$ cat src/rtl/uart_tx_fifo_pkg.sv
// Shared definitions for the UART transmit FIFO: status word bit positions,
// IO word-address bit and a helper that packs the status word.
package uart_tx_fifo_pkg;

  localparam int UART_ST_LEVEL_LSB = 0;
  localparam int UART_ST_EMPTY_bit = 8;
  localparam int UART_ST_FULL_bit  = 9;
  localparam int UART_ST_OVF_bit   = 10;
  localparam int IO_UART_STAT_bit  = 3;

  // Status word as seen by the IO read mux; unused bits read as 0.
  function automatic logic [31:0] uart_status_word(input logic [4:0] lvl,
                                                   input logic       emp,
                                                   input logic       ful,
                                                   input logic       ovf);
    logic [31:0] st;
    st = '0;
    st[UART_ST_LEVEL_LSB +: 5] = lvl;
    st[UART_ST_EMPTY_bit]      = emp;
    st[UART_ST_FULL_bit]       = ful;
    st[UART_ST_OVF_bit]        = ovf;
    return st;
  endfunction

endpackage

$ cat src/rtl/uart_tx_fifo_sync_fifo.sv
// Generic synchronous show-ahead FIFO: LUTRAM-style array with asynchronous
// read at the read index, wrap-bit pointers, status from registered pointers.
module sync_fifo #(
  parameter int DEPTH_LOG2 = 4,
  parameter int WIDTH      = 8
) (
  input  logic                  clk,
  input  logic                  reset,
  input  logic                  push,
  input  logic                  pop,
  input  logic [WIDTH-1:0]      din,
  output logic [WIDTH-1:0]      dout,
  output logic [DEPTH_LOG2:0]   level,
  output logic                  full,
  output logic                  empty
);

  localparam int DEPTH = 2 ** DEPTH_LOG2;

  logic [WIDTH-1:0]    mem [DEPTH];
  logic [DEPTH_LOG2:0] rp;
  logic [DEPTH_LOG2:0] wp;

  // Pointer update; reset discards everything queued.
  always_ff @(posedge clk) begin
    if (reset) begin
      rp <= '0;
      wp <= '0;
    end else begin
      if (push) wp <= wp + 1'b1;
      if (pop)  rp <= rp + 1'b1;
    end
  end

  // Array write; contents only cleared when initialization is configured.
  always_ff @(posedge clk) begin
`ifdef CONFIG_INITIALIZE
    if (reset) begin
      for (int unsigned i = 0; i < DEPTH; i++) mem[i] <= '0;
    end else if (push) begin
      mem[wp[DEPTH_LOG2-1:0]] <= din;
    end
`else
    if (push && !reset) mem[wp[DEPTH_LOG2-1:0]] <= din;
`endif
  end

  assign dout  = mem[rp[DEPTH_LOG2-1:0]];
  assign level = wp - rp;
  assign empty = (wp == rp);
  assign full  = (wp[DEPTH_LOG2] != rp[DEPTH_LOG2]) &&
                 (wp[DEPTH_LOG2-1:0] == rp[DEPTH_LOG2-1:0]);

endmodule

$ cat src/rtl/uart_tx_fifo.sv
// UART transmit buffer: qualifies CPU pushes and emitter pops around a
// sync_fifo, keeps a sticky overflow flag and builds the status word.
module uart_tx_fifo
  import uart_tx_fifo_pkg::*;
#(
  parameter int DEPTH_LOG2 = 4,
  parameter int WIDTH      = 8
) (
  input  logic                  clk,
  input  logic                  reset,
  input  logic                  wr_valid,
  input  logic [WIDTH-1:0]      wr_data,
  input  logic                  clr_ovf,
  output logic [WIDTH-1:0]      o_data,
  output logic                  o_valid,
  input  logic                  i_ready,
  output logic [DEPTH_LOG2:0]   level,
  output logic                  full,
  output logic                  empty,
  output logic                  overflow,
  output logic [31:0]           status
);

  logic pop;
  logic push;
  logic drop;
  logic [4:0] level5;

  assign o_valid = !empty;
  assign pop     = o_valid & i_ready;
  // A pop frees a slot in the same cycle, so a push into a full FIFO is
  // accepted when the head leaves.
  assign push    = wr_valid & (!full | pop);
  assign drop    = wr_valid & full & !pop;

  sync_fifo #(
    .DEPTH_LOG2(DEPTH_LOG2),
    .WIDTH     (WIDTH)
  ) u_fifo (
    .clk  (clk),
    .reset(reset),
    .push (push),
    .pop  (pop),
    .din  (wr_data),
    .dout (o_data),
    .level(level),
    .full (full),
    .empty(empty)
  );

  // Sticky overflow: a dropped write takes priority over a clear.
  always_ff @(posedge clk) begin
    if (reset)        overflow <= 1'b0;
    else if (drop)    overflow <= 1'b1;
    else if (clr_ovf) overflow <= 1'b0;
  end

  assign level5 = 5'(level);
  assign status = uart_status_word(level5, empty, full, overflow);

endmodule

$ cat config.mk
export PLATFORM = ihp-sg13g2
export DESIGN_NAME = uart_tx_fifo
export DESIGN_NICKNAME = d
export VERILOG_FILES = /design/src/rtl/uart_tx_fifo_pkg.sv /design/src/rtl/uart_tx_fifo_sync_fifo.sv /design/src/rtl/uart_tx_fifo.sv
export SDC_FILE = /design/constraint.sdc
export NUM_CORES = 1
export LEC_CHECK = 0
export BUFFER_PORTS_ARGS = -buffer_cell sg13g2_buf_2
export CORE_ASPECT_RATIO = 0.8
export CORE_MARGIN = 35
export CORE_UTILIZATION = 53
export DETAILED_ROUTE_END_ITERATION = 10
export HOLD_SLACK_MARGIN = 0.08
export PLACE_DENSITY = 0.78
export SLEW_MARGIN = 20
export SYNTH_ARGS = -nofsm -noshare
export SYNTH_HDL_FRONTEND = slang
export SYNTH_HIERARCHICAL = 1
export SYNTH_SLANG_ARGS = --single-unit
$ cat constraint.sdc
create_clock -name clk -period 1.7 [get_ports clk]
set_input_delay 0.34 -clock clk [delete_from_list [all_inputs] [get_ports clk]]
set_output_delay 0.34 -clock clk [all_outputs]
set_load 0.1 [all_outputs]
**After elaboration in Yosys (flattened, before gate mapping)**

Memories as Yosys holds them, arrays and structs flattened. A register that Yosys moved wholly into a read port is not among the register bits.
Index checks and enable logic that the tools add are counted.

- Add/subtract/negate cells: 3
- $mul: 0
- Div/mod/pow operators: 0
- Order comparisons: 0
- Eq/ne operators: 3
- Shift-type cells: 0
- Muxes and demuxes: 6
- Bitwise logic cells: 5
- Reduce and logical (&&, ||, !) cells: 7

Operators by type and width:

| kind | number |
|---|---|
| 5-bit by 1-bit adder with 5-bit output, second input constant | 2 |
| 4-bit 2-to-1 mux | 2 |
| 5-bit == test | 1 |
| 5-bit subtractor | 1 |
| 1-bit AND | 4 |
| 4-bit == test | 1 |
| 1-bit logical NOT | 4 |
| 1-bit 2-to-1 mux | 4 |
| 1-bit logical AND | 2 |
| 2-bit nonzero test | 1 |
| 1-bit != test | 1 |
| 1-bit OR | 1 |

- Register bits: 11
- Latch bits: 0
- Bits in writable memories: 128
- ROM bits: 0
- Input port bits: 13
- Output and inout port bits: 49
- Logic and storage cells: 28
- Memories: 1

Memories:

| name | words | bits a word | read ports | clocked after memory_dff | write ports | RTL line | source |
|---|---|---|---|---|---|---|---|
| u_fifo.mem | 16 | 8 | 1 | 1 | 1 | uart_tx_fifo_sync_fifo.sv:20 | `logic [WIDTH-1:0] mem [DEPTH];` |

**Longest topological paths before layout**

Gate-level depths: netlist (run 1).

- Word-level depth: 8
- Mapped depth: 13
- Depth with buffers taken out: 11

**By module**

Netlist (run 1), hierarchy kept.

By module, submodules not included:

| module | times used | cells each | area each (um2) | sequential area each (um2) |
|---|---|---|---|---|
| sync_fifo | 1 | 461 | 12219.4 | 6956.4 |
| uart_tx_fifo | 1 | 43 | 362.9 | 49.0 |

**Least setup slack after synthesis (run 1)**

Ideal clock, no wire load.

- Path kind: reg2reg
- Start point: register u_fifo.wp[0]
- End point: memory u_fifo.mem[8][0]
- Library setup time: 0.122 ns
- Arrival time: 2.608 ns
- Data required time: 1.578 ns
- Setup slack: -1.030 ns
- Stages on the path, launching flop included: 12
- Path buffers: 2
- Period minus slack after synthesis: 2.730 ns
- Cell sequence: dfrbpq_1 > buf_16 > xor2_1 > nand3b_1 > nor2_1 > nand2b_2 > a21oi_1 > nand2b_2 > nand2b_2 > or3_1 > buf_8 > mux2_1

- Longest elaborated chain between the ends: 8
- Elaborated cells between the ends (all ways): 11
- Those cells by class: eq/ne: 2; mux: 2; bitwise: 3; reduce/logical: 4

RTL lines:

| item | RTL line | source |
|---|---|---|
| start, declared | uart_tx_fifo_sync_fifo.sv:22 | `logic [DEPTH_LOG2:0] wp;` |
| start signal, assigned | uart_tx_fifo_sync_fifo.sv:30 | `if (push) wp <= wp + 1'b1;` |
| 5-bit == test | uart_tx_fifo_sync_fifo.sv:50 | `assign empty = (wp == rp);` |
| via empty | uart_tx_fifo.sv:19 | `output logic empty,` |
| 1-bit logical NOT | uart_tx_fifo.sv:29 | `assign o_valid = !empty;` |
| 1-bit AND | uart_tx_fifo.sv:30 | `assign pop = o_valid & i_ready;` |
| 1-bit OR | uart_tx_fifo.sv:33 | `assign push = wr_valid & (!full \| pop);` |
| 1-bit AND | uart_tx_fifo.sv:33 |  |
| via push | uart_tx_fifo.sv:25 | `logic push;` |
| 1-bit logical AND | uart_tx_fifo_sync_fifo.sv:44 | `if (push && !reset) mem[wp[DEPTH_LOG2-1:0]] <= din;` |
| 1-bit 2-to-1 mux | uart_tx_fifo_sync_fifo.sv:44 |  |
| 1-bit 2-to-1 mux (implied by the code) | uart_tx_fifo_sync_fifo.sv:44 |  |
| end, declared | uart_tx_fifo_sync_fifo.sv:20 |  |

The timed path passes the listed nets, and every way through them passes these cells.

**Worst setup path in the final report (run 1)**

- Start point: register u_fifo.rp[3]
- End point: register u_fifo.wp[2]

- Longest elaborated chain between the ends: 5
- Elaborated cells between the ends (all ways): 8
- Those cells by class: eq/ne: 2; bitwise: 3; reduce/logical: 3

RTL lines:

| item | RTL line | source |
|---|---|---|
| start, declared | uart_tx_fifo_sync_fifo.sv:21 | `logic [DEPTH_LOG2:0] rp;` |
| start signal, assigned | uart_tx_fifo_sync_fifo.sv:31 | `if (pop) rp <= rp + 1'b1;` |
| 5-bit == test or 4-bit == test (tied branches) | uart_tx_fifo_sync_fifo.sv:50, uart_tx_fifo_sync_fifo.sv:52 |  |
| 1-bit logical NOT or 1-bit logical AND (tied branches) | uart_tx_fifo.sv:29, uart_tx_fifo_sync_fifo.sv:51 |  |
| 1-bit AND or 1-bit logical NOT (tied branches) | uart_tx_fifo.sv:30, uart_tx_fifo.sv:33 |  |
| 1-bit OR * | uart_tx_fifo.sv:33 |  |
| 1-bit AND * | uart_tx_fifo.sv:33 |  |
| via push | uart_tx_fifo.sv:25 |  |

The timed path passes the listed nets; every way through them passes the cells marked *.
A chain may end at the register's enable or synchronous reset.

==> summary.md, run 1 <==
| Metric | Value |
|---|---|
| Post-detailed-placement half-perimeter wirelength | `16700 µm` |
| Final setup margin | `-0.183 ns` |
| Maximum fanout count along the critical path | `3` |
| Net switching fraction of the power | `0.224` |
| Nature of the critical path endpoint | `flop` |
| Routed via count divided by cell count | `around 5.8` |
| Worst vdd rail ir drop | `0.00577 V` |
| Total negative setup slack | `-7.75 ns` |
| Number of distinct library cells after synthesis | `32` |
| Final setup vio count | `130` |
| Static power due to leakage | `520 nW` |
| Worst setup slack before clock tree synthesis | `-0.0475 ns` |
| Rows | `35` |
| Number of well-tap cells placed | `0` |
| Net switching power | `between 2 and 3 mW` |
| Clock root buffer | `sg13g2_buf_8` |
| Area of the multi-input gates | `4780 µm²` |
| Aggregate routed wire length | `26700 µm` |
| Drt wl/cell | `around 33 µm` |
| Total via count in the routed design | `approximately 4600` |
| Relative contribution of the clock network to total power | `0.360` |
| Count of buffers inserted at the top-level ports | `37` |
| Fin crit period | `about 1.9 ns` |
| Arrival time of the worst setup path | `2.12 ns` |
| Synth Flop Type | `sg13g2_dfrbpq_1` |
| Clock tree buffer depth | `3` |
| Diodes inserted | `0` |
| DRC violations left | `0` |
| Antenna violations before repair | `0` |
| Num ports | `a little over 60` |
| Total power consumption of the routed design | `approximately 11 mW` |
| Most common cell after layout, fill and taps aside | `sg13g2_tiehi` |
| Part of the Yosys area used for sequential elements | `0.557` |
| Fill cell instance count of the final layout | `830` |
| Area used by sequential logic in the layout | `7020 µm²` |
| Router iterations before antenna repair | `4` |
| Mean instance size in the synthesized netlist | `roughly 25 µm²` |
| Required time of the critical path | `1.94 ns` |
| Post-route design area | `between 15000 and 20000 µm²` |
| Number of max-fanout violations in the final report | `1` |
| Synthesized instance count | `between 500 and 600` |
| Mux cell area share after synthesis | `0.281` |
| Internal power summed over all cells | `approximately 8.7 mW` |
| Portion of the clock cycle consumed by the worst path in the final layout | `1.11` |
| Placeable core area | `about 23000 µm²` |
| Main combinational cell family by area after synthesis | `multiplexers` |
| Cell area after placement | `roughly 14000 µm²` |
| Clock buffer count from CTS | `about 50` |
| Largest net degree at the start of global routing | `17` |
| Hold WC Path Type | `input port to flop` |
| Clock insertion delay at the later pin of the skew report | `~0.37 ns` |
| Worst clock skew on the final layout | `between 0.006 and 0.007 ns` |
| RSZ-0062 raised after global routing | `true` |
| Slew of the pin with the lowest slew margin | `roughly 0.26 ns` |
| Initial Util | `0.553` |
| Commonest cells after routing, fill and taps aside | `sg13g2_tiehi, sg13g2_dfrbpq_1, sg13g2_mux2_1` |
| Max-slew violation count | `0` |
| Final core area utilization | `0.755` |
| Layout Area Growth over Synthesis | `36.4%` |
| First DRT Iteration DRCs | `300` |
| Critical path startpoint category | `flop` |
| Area share of and/or/nand/nor cells after synthesis | `0.0535` |
| Share of the synthesized netlist area taken by xor and xnor gates | `0.0173` |
| Power per Cell Area | `656 nW/µm²` |
| Worst slew margin relative to its limit | `0.895` |
| Final hold viol count | `0` |
| Num Clock Sinks | `approximately 140` |
| Final estimated routing congestion in global placement | `~0.53` |
| Number of global-route vias before repair | `4838` |
| Net count, final | `~800` |
| Overall die area | `just over 50000 µm²` |
| Setup slack on the worst flop-to-flop path | `-0.18 ns` |
| Syn. warnings | `4` |
| Clock tree from TritonCTS | `built` |
| Summed instance area of the synthesized netlist | `~13000 µm²` |
| Max-capacitance violation count | `0` |
| Cts hold-fix bufs | `0` |
| Vertical extent of the die | `208 µm` |
| Compound-Gate Fraction of Synth Area | `0.0207` |
| Die boundary width | `242 µm` |
| Violated checks | `max-fanout violations, negative setup slack` |
| Gate power share | `0.194` |
| Share of post-route cells with drive strength above 1 | `0.222` |
| Fmax | `roughly 0.53 GHz` |
| Gr usage total | `0.0642` |
| Status | `finished, violations left` |
| Antenna-violating nets left | `0` |
| Relative contribution of sequential cells to total power | `0.446` |
| CTS clock-pin slew for the worst setup and hold paths | `approximately 0.030 ns` |
| FF+latch count, synth | `143` |
| Total gr overflow | `0` |
| First-pass GRT wire length | `approximately 36000 µm` |
| Number of H-tree branching levels | `5` |
| Kind of critical path | `flop to flop` |
-- synth_stat cells (4+ instances only) --
cell type | count | area share
sg13g2_nor2_2 | 5 | 0.0043
sg13g2_nand2b_1 | 7 | 0.0050
sg13g2_a22oi_1 | 16 | 0.014
sg13g2_nor2b_1 | 8 | 0.0058
sg13g2_nor2_1 | 16 | 0.0092
sg13g2_xor2_1 | 7 | 0.0081
sg13g2_nand2_2 | 4 | 0.0035
sg13g2_buf_1 | 54 | 0.031
sg13g2_xnor2_1 | 8 | 0.0092
sg13g2_nand3_1 | 4 | 0.0029
sg13g2_mux2_1 | 128 | 0.18
sg13g2_buf_8 | 8 | 0.015
sg13g2_nand2_1 | 13 | 0.0075
sg13g2_dfrbpq_1 | 143 | 0.56
sg13g2_buf_4 | 8 | 0.0092
sg13g2_buf_2 | 9 | 0.0065
sg13g2_nand2b_2 | 5 | 0.0058
sg13g2_mux4_1 | 32 | 0.097
sg13g2_a21oi_1 | 6 | 0.0043
sg13g2_inv_1 | 5 | 0.0022
-- power by group through the flow --
stage | sequential, mW | clock (mW) | combinational, mW
after global placement | 5.04 | 0 | 1.74
after CTS | 5.01 | 4.06 | 1.96
after global routing | 5.04 | 4.24 | 2.28
final | 5.02 | 4.06 | 2.19
after detailed placement | 5.05 | 0 | 1.75
after floorplan | 5.00 | 0 | 1.30
-- worst max-delay path, cell delays in order (launching register included) --
cell	delay, ns
sg13g2_dfrbpq_1	0.23
sg13g2_xnor2_1	0.20
sg13g2_and2_1	0.16
sg13g2_nand3b_1	0.14
sg13g2_nor2_2	0.13
sg13g2_buf_2	0.11
sg13g2_a21oi_2	0.08
sg13g2_buf_1	0.08
sg13g2_buf_1	0.07
sg13g2_buf_1	0.09
sg13g2_buf_1	0.10
sg13g2_buf_1	0.09
sg13g2_buf_1	0.07
sg13g2_nand3_1	0.04
sg13g2_xor2_1	0.11
sg13g2_nor2_1	0.05
-- layout make-up --
cell class	count	share of cell area
Sequential cell	143	0.409
Timing Repair Buffer	147	0.147
Multi-Input combinational cell	272	0.279
Clock inverter	15	0.00476
Clock buffer	49	0.0877
Inverter	6	0.00296
Tie cell	167	0.0706
-- sequential cells by signal, indices dropped and copies added (netlist names), named ones only --
name	flops
u_fifo/rp	5
overflow	1
u_fifo/mem	128
u_fifo/wp	5
-- worst paths after layout --
path / from / to / cells after the start
worst max-delay path: u_fifo/rp[3] / u_fifo/wp[2] / 15
worst min-delay path: wr_data[2] / u_fifo/mem[14][2] / 2
worst max register to register: u_fifo/rp[3] / u_fifo/wp[2] / 15
worst min register to register: u_fifo/mem[3][1] / u_fifo/mem[3][1] / 1
-- layer usage --
| layer | track usage | vias up | routed length (µm) |
|---|---|---|---|
| Metal1 | - | 2310 | - |
| Metal5 | 0 | - | 20 |
| Metal4 | 0 | 2 | 472 |
| Metal2 | 0.159 | 2222 | 15400 |
| Metal3 | 0.104 | 100 | 10800 |
-- logic make-up (layout without fill, tap and decap cells) --
| logic type | after synthesis | after routing |
|---|---|---|
| AO/OA/AOI/OAI | 25 | 25 |
| XOR/XNOR | 15 | 15 |
| buffers and inverters | 86 | 217 |
| flip-flops | 143 | 143 |
| multiplexers | 160 | 160 |
| other | 3 | 167 |
| AND/OR/NAND/NOR | 72 | 72 |
-- timing repair --
item	CTS	global route
gates resized for setup	48	52
setup buffers	34	31
pin swaps	18	21
cloned	0	0
setup endpoints to repair	106	150
-- stage by stage --
stage	cells	hold WS, ns
detailed placement	676	0.310
finish	799	0.190
CTS	774	0.160
global placement	676	0.301
global route	799	0.161
floorplan	668	0.291
Power figures use the tool's default switching activity.
==> inputs of run 2 (changes only) <==
Settings changed: CELL_PAD_IN_SITES_DETAIL_PLACEMENT from default to 0, CELL_PAD_IN_SITES_GLOBAL_PLACEMENT from default to 2, CORE_UTILIZATION 53 to 40, PLACE_DENSITY 0.78 to default, PLACE_DENSITY_LB_ADDON from default to 0.1.
==> run 2 against run 1 <==
  * The run still ends with max-fanout violations, negative setup slack unresolved
  * Sequential cell count unchanged
  * Critical endpoint is now status[4]
  * Critical path type is now flop to primary output
  * Sequential power about the same
  * Largest power group unchanged
  * Wire length decreased by 11%
  * Die area increased by 22%
  * Global-route usage decreased by 1.3 points
  * Worst setup slack improved by 0.092 ns
==> summary.md, run 2 (synthesis gave the netlist of run 1 again) <==
| Metric | Value |
|---|---|
| Status | `finished, violations left` |
| Violated checks | `max-fanout violations, negative setup slack` |
| Worst slack on hold paths | `about 0.14 ns` |
| RSZ-0062 raised after global routing | `true` |
| Num ports | `slightly above 60` |
| Hold WC Path Type | `input port to flop` |
| Overall die area | `slightly above 60000 µm²` |
| Fin crit period | `~1.8 ns` |
| Count of buffers inserted at the top-level ports | `37` |
| Num Clock Sinks | `between 100 and 150` |
| Final hold viol count | `0` |
| Gr usage total | `0.0517` |
| Kind of critical path | `flop to primary output` |
| Placeable core area | `about 30000 µm²` |
| Largest net degree at the start of global routing | `17` |
| Routed Metal4 length | `roughly 240 µm` |
| Required time of the critical path | `between 1 and 1.5 ns` |
| Max FFs per register | `roughly 130` |
| CTS clock-pin slew for the worst setup and hold paths | `around 0.03 ns` |
| Number of global-route vias before repair | `around 4800` |
| Vertical extent of the die | `roughly 230 µm` |
| Fmax | `between 0.5 and 0.6 GHz` |
| Final setup vio count | `11` |
| Max-capacitance violation count | `0` |
| Nature of the critical path endpoint | `primary output` |
| Net count, final | `approximately 800` |
| Most common cell after layout, fill and taps aside | `sg13g2_tiehi` |
| Post-detailed-placement half-perimeter wirelength | `roughly 17000 µm` |
| Drt wl/cell | `between 30 and 40 µm` |
| Final core area utilization | `0.546` |
| Diodes inserted | `0` |
| Rows | `between 40 and 50` |
| Layout Area Growth over Synthesis | `33.4%` |
| Critical path startpoint category | `flop` |
| Arrival time of the worst setup path | `1.45 ns` |
| Fill cell instance count of the final layout | `1579` |
| Portion of the clock cycle consumed by the worst path in the final layout | `1.05` |
| Worst slew margin relative to its limit | `0.894` |
| Antenna-violating nets left | `0` |
| Metal3 wire length | `~11000 µm` |
| Clock buffer count from CTS | `49` |
| Aggregate routed wire length | `between 20000 and 25000 µm` |
| Total gr overflow | `0` |
| Number of H-tree branching levels | `5` |
| Initial Util | `0.410` |
| First-pass GRT wire length | `35700 µm` |
| Share of post-route cells with drive strength above 1 | `0.218` |
| Top Registers | `u_fifo/mem (128), u_fifo/rp (5), u_fifo/wp (5)` |
| First DRT Iteration DRCs | `~120` |
| Final estimated routing congestion in global placement | `about 0.52` |
| Power per Cell Area | `659 nW/µm²` |
| Worst clock skew on the final layout | `0.00530 ns` |
| Number of max-fanout violations in the final report | `1` |
| Antenna violations before repair | `0` |
| Routed via count divided by cell count | `5.30` |
| Slew of the pin with the lowest slew margin | `roughly 0.27 ns` |
| Cts hold-fix bufs | `0` |
| Total via count in the routed design | `around 4100` |
| Die boundary width | `between 200 and 300 µm` |
| Register name with the most flops | `u_fifo/mem` |
| Length of routed wiring on Metal2 | `12500 µm` |
| Number of well-tap cells placed | `0` |
| Maximum fanout count along the critical path | `2` |
| Worst setup slack before clock tree synthesis | `-0.0936 ns` |
| Clock tree buffer depth | `3` |
| Final setup margin | `-0.0915 ns` |
| Commonest cells after routing, fill and taps aside | `sg13g2_tiehi, sg13g2_dfrbpq_1, sg13g2_mux2_1` |
| Static power due to leakage | `1010 nW` |
| Clock tree from TritonCTS | `built` |
| DRC violations left | `0` |
| Clock insertion delay at the later pin of the skew report | `roughly 0.37 ns` |
| Worst vdd rail ir drop | `0.00897 V` |
| Clock root buffer | `sg13g2_buf_8` |
| Router iterations before antenna repair | `4` |
| Max-slew violation count | `0` |
## run 2: area by class of cell
type                       instances  area [µm²]  area share
clock buffer                      49        1500      0.0896
clock inverter                    15        81.6     0.00487
inverter                           6        50.8     0.00303
multi-input combinational        272        4770       0.284
sequential                       143        7010       0.418
tie                              167        1210      0.0722
timing repair buffer             125        2150       0.128
## run 2: path summary, 6_finish.rpt
kind	startpoint	to	slack (ns)	cells past startpoint
hold reg to reg	u_fifo/mem[10][5]	u_fifo/mem[10][5]	0.31	1
setup / recovery	u_fifo/wp[0]	status[4]	-0.09	8
hold / removal	reset	u_fifo/wp[0]	0.14	2
setup reg to reg	u_fifo/wp[0]	u_fifo/mem[10][7]	0.05	12
## run 2: per-stage QoR
step | setup TNS [ns] | std cells | power [mW] | instance area [µm²]
detailed placement | -0.838 | 687 | 6.81 | 14300
floorplan | -84.42 | 668 | 6.29 | 13900
global route | -3.15 | 777 | 11.4 | 16800
finish | -0.438 | 777 | 11.1 | 16800
CTS | -1.05 | 764 | 11.0 | 16400
global placement | -0.370 | 687 | 6.81 | 14300
## run 2: power by group
group	switching (mW)	total, mW	internal (mW)
clock	1.23	4.05	2.81
combinational	1.09	2.01	0.921
sequential	0.0926	5.00	4.91
total	2.42	11.1	8.64
## run 2: worst max-delay path, cell delays in order, from the launching register on
cell and delay [ns]:
sg13g2_dfrbpq_2 0.19, sg13g2_buf_8 0.07, sg13g2_nand2b_2 0.10, sg13g2_o21ai_1 0.12, sg13g2_a221oi_1 0.10, sg13g2_a21oi_1 0.13, sg13g2_xnor2_1 0.13, sg13g2_buf_4 0.14
sg13g2_buf_16 0.09
## run 2: repair_timing
action                                  in CTS  in global routing
setup buffers                               13                 14
pin swaps                                   18                 16
gates resized for setup                     50                 34
endpoints found under the hold margin        0                  0
endpoints found under the setup margin      55                149
## run 2: routing by layer
metal,global-route usage,vias to the layer above,share of wire
Metal1,-,2269,-
Metal2,0.119,1826,0.52
Metal3,0.0906,24,0.47
Metal4,0,0,0.0099
Metal5,0,-,0
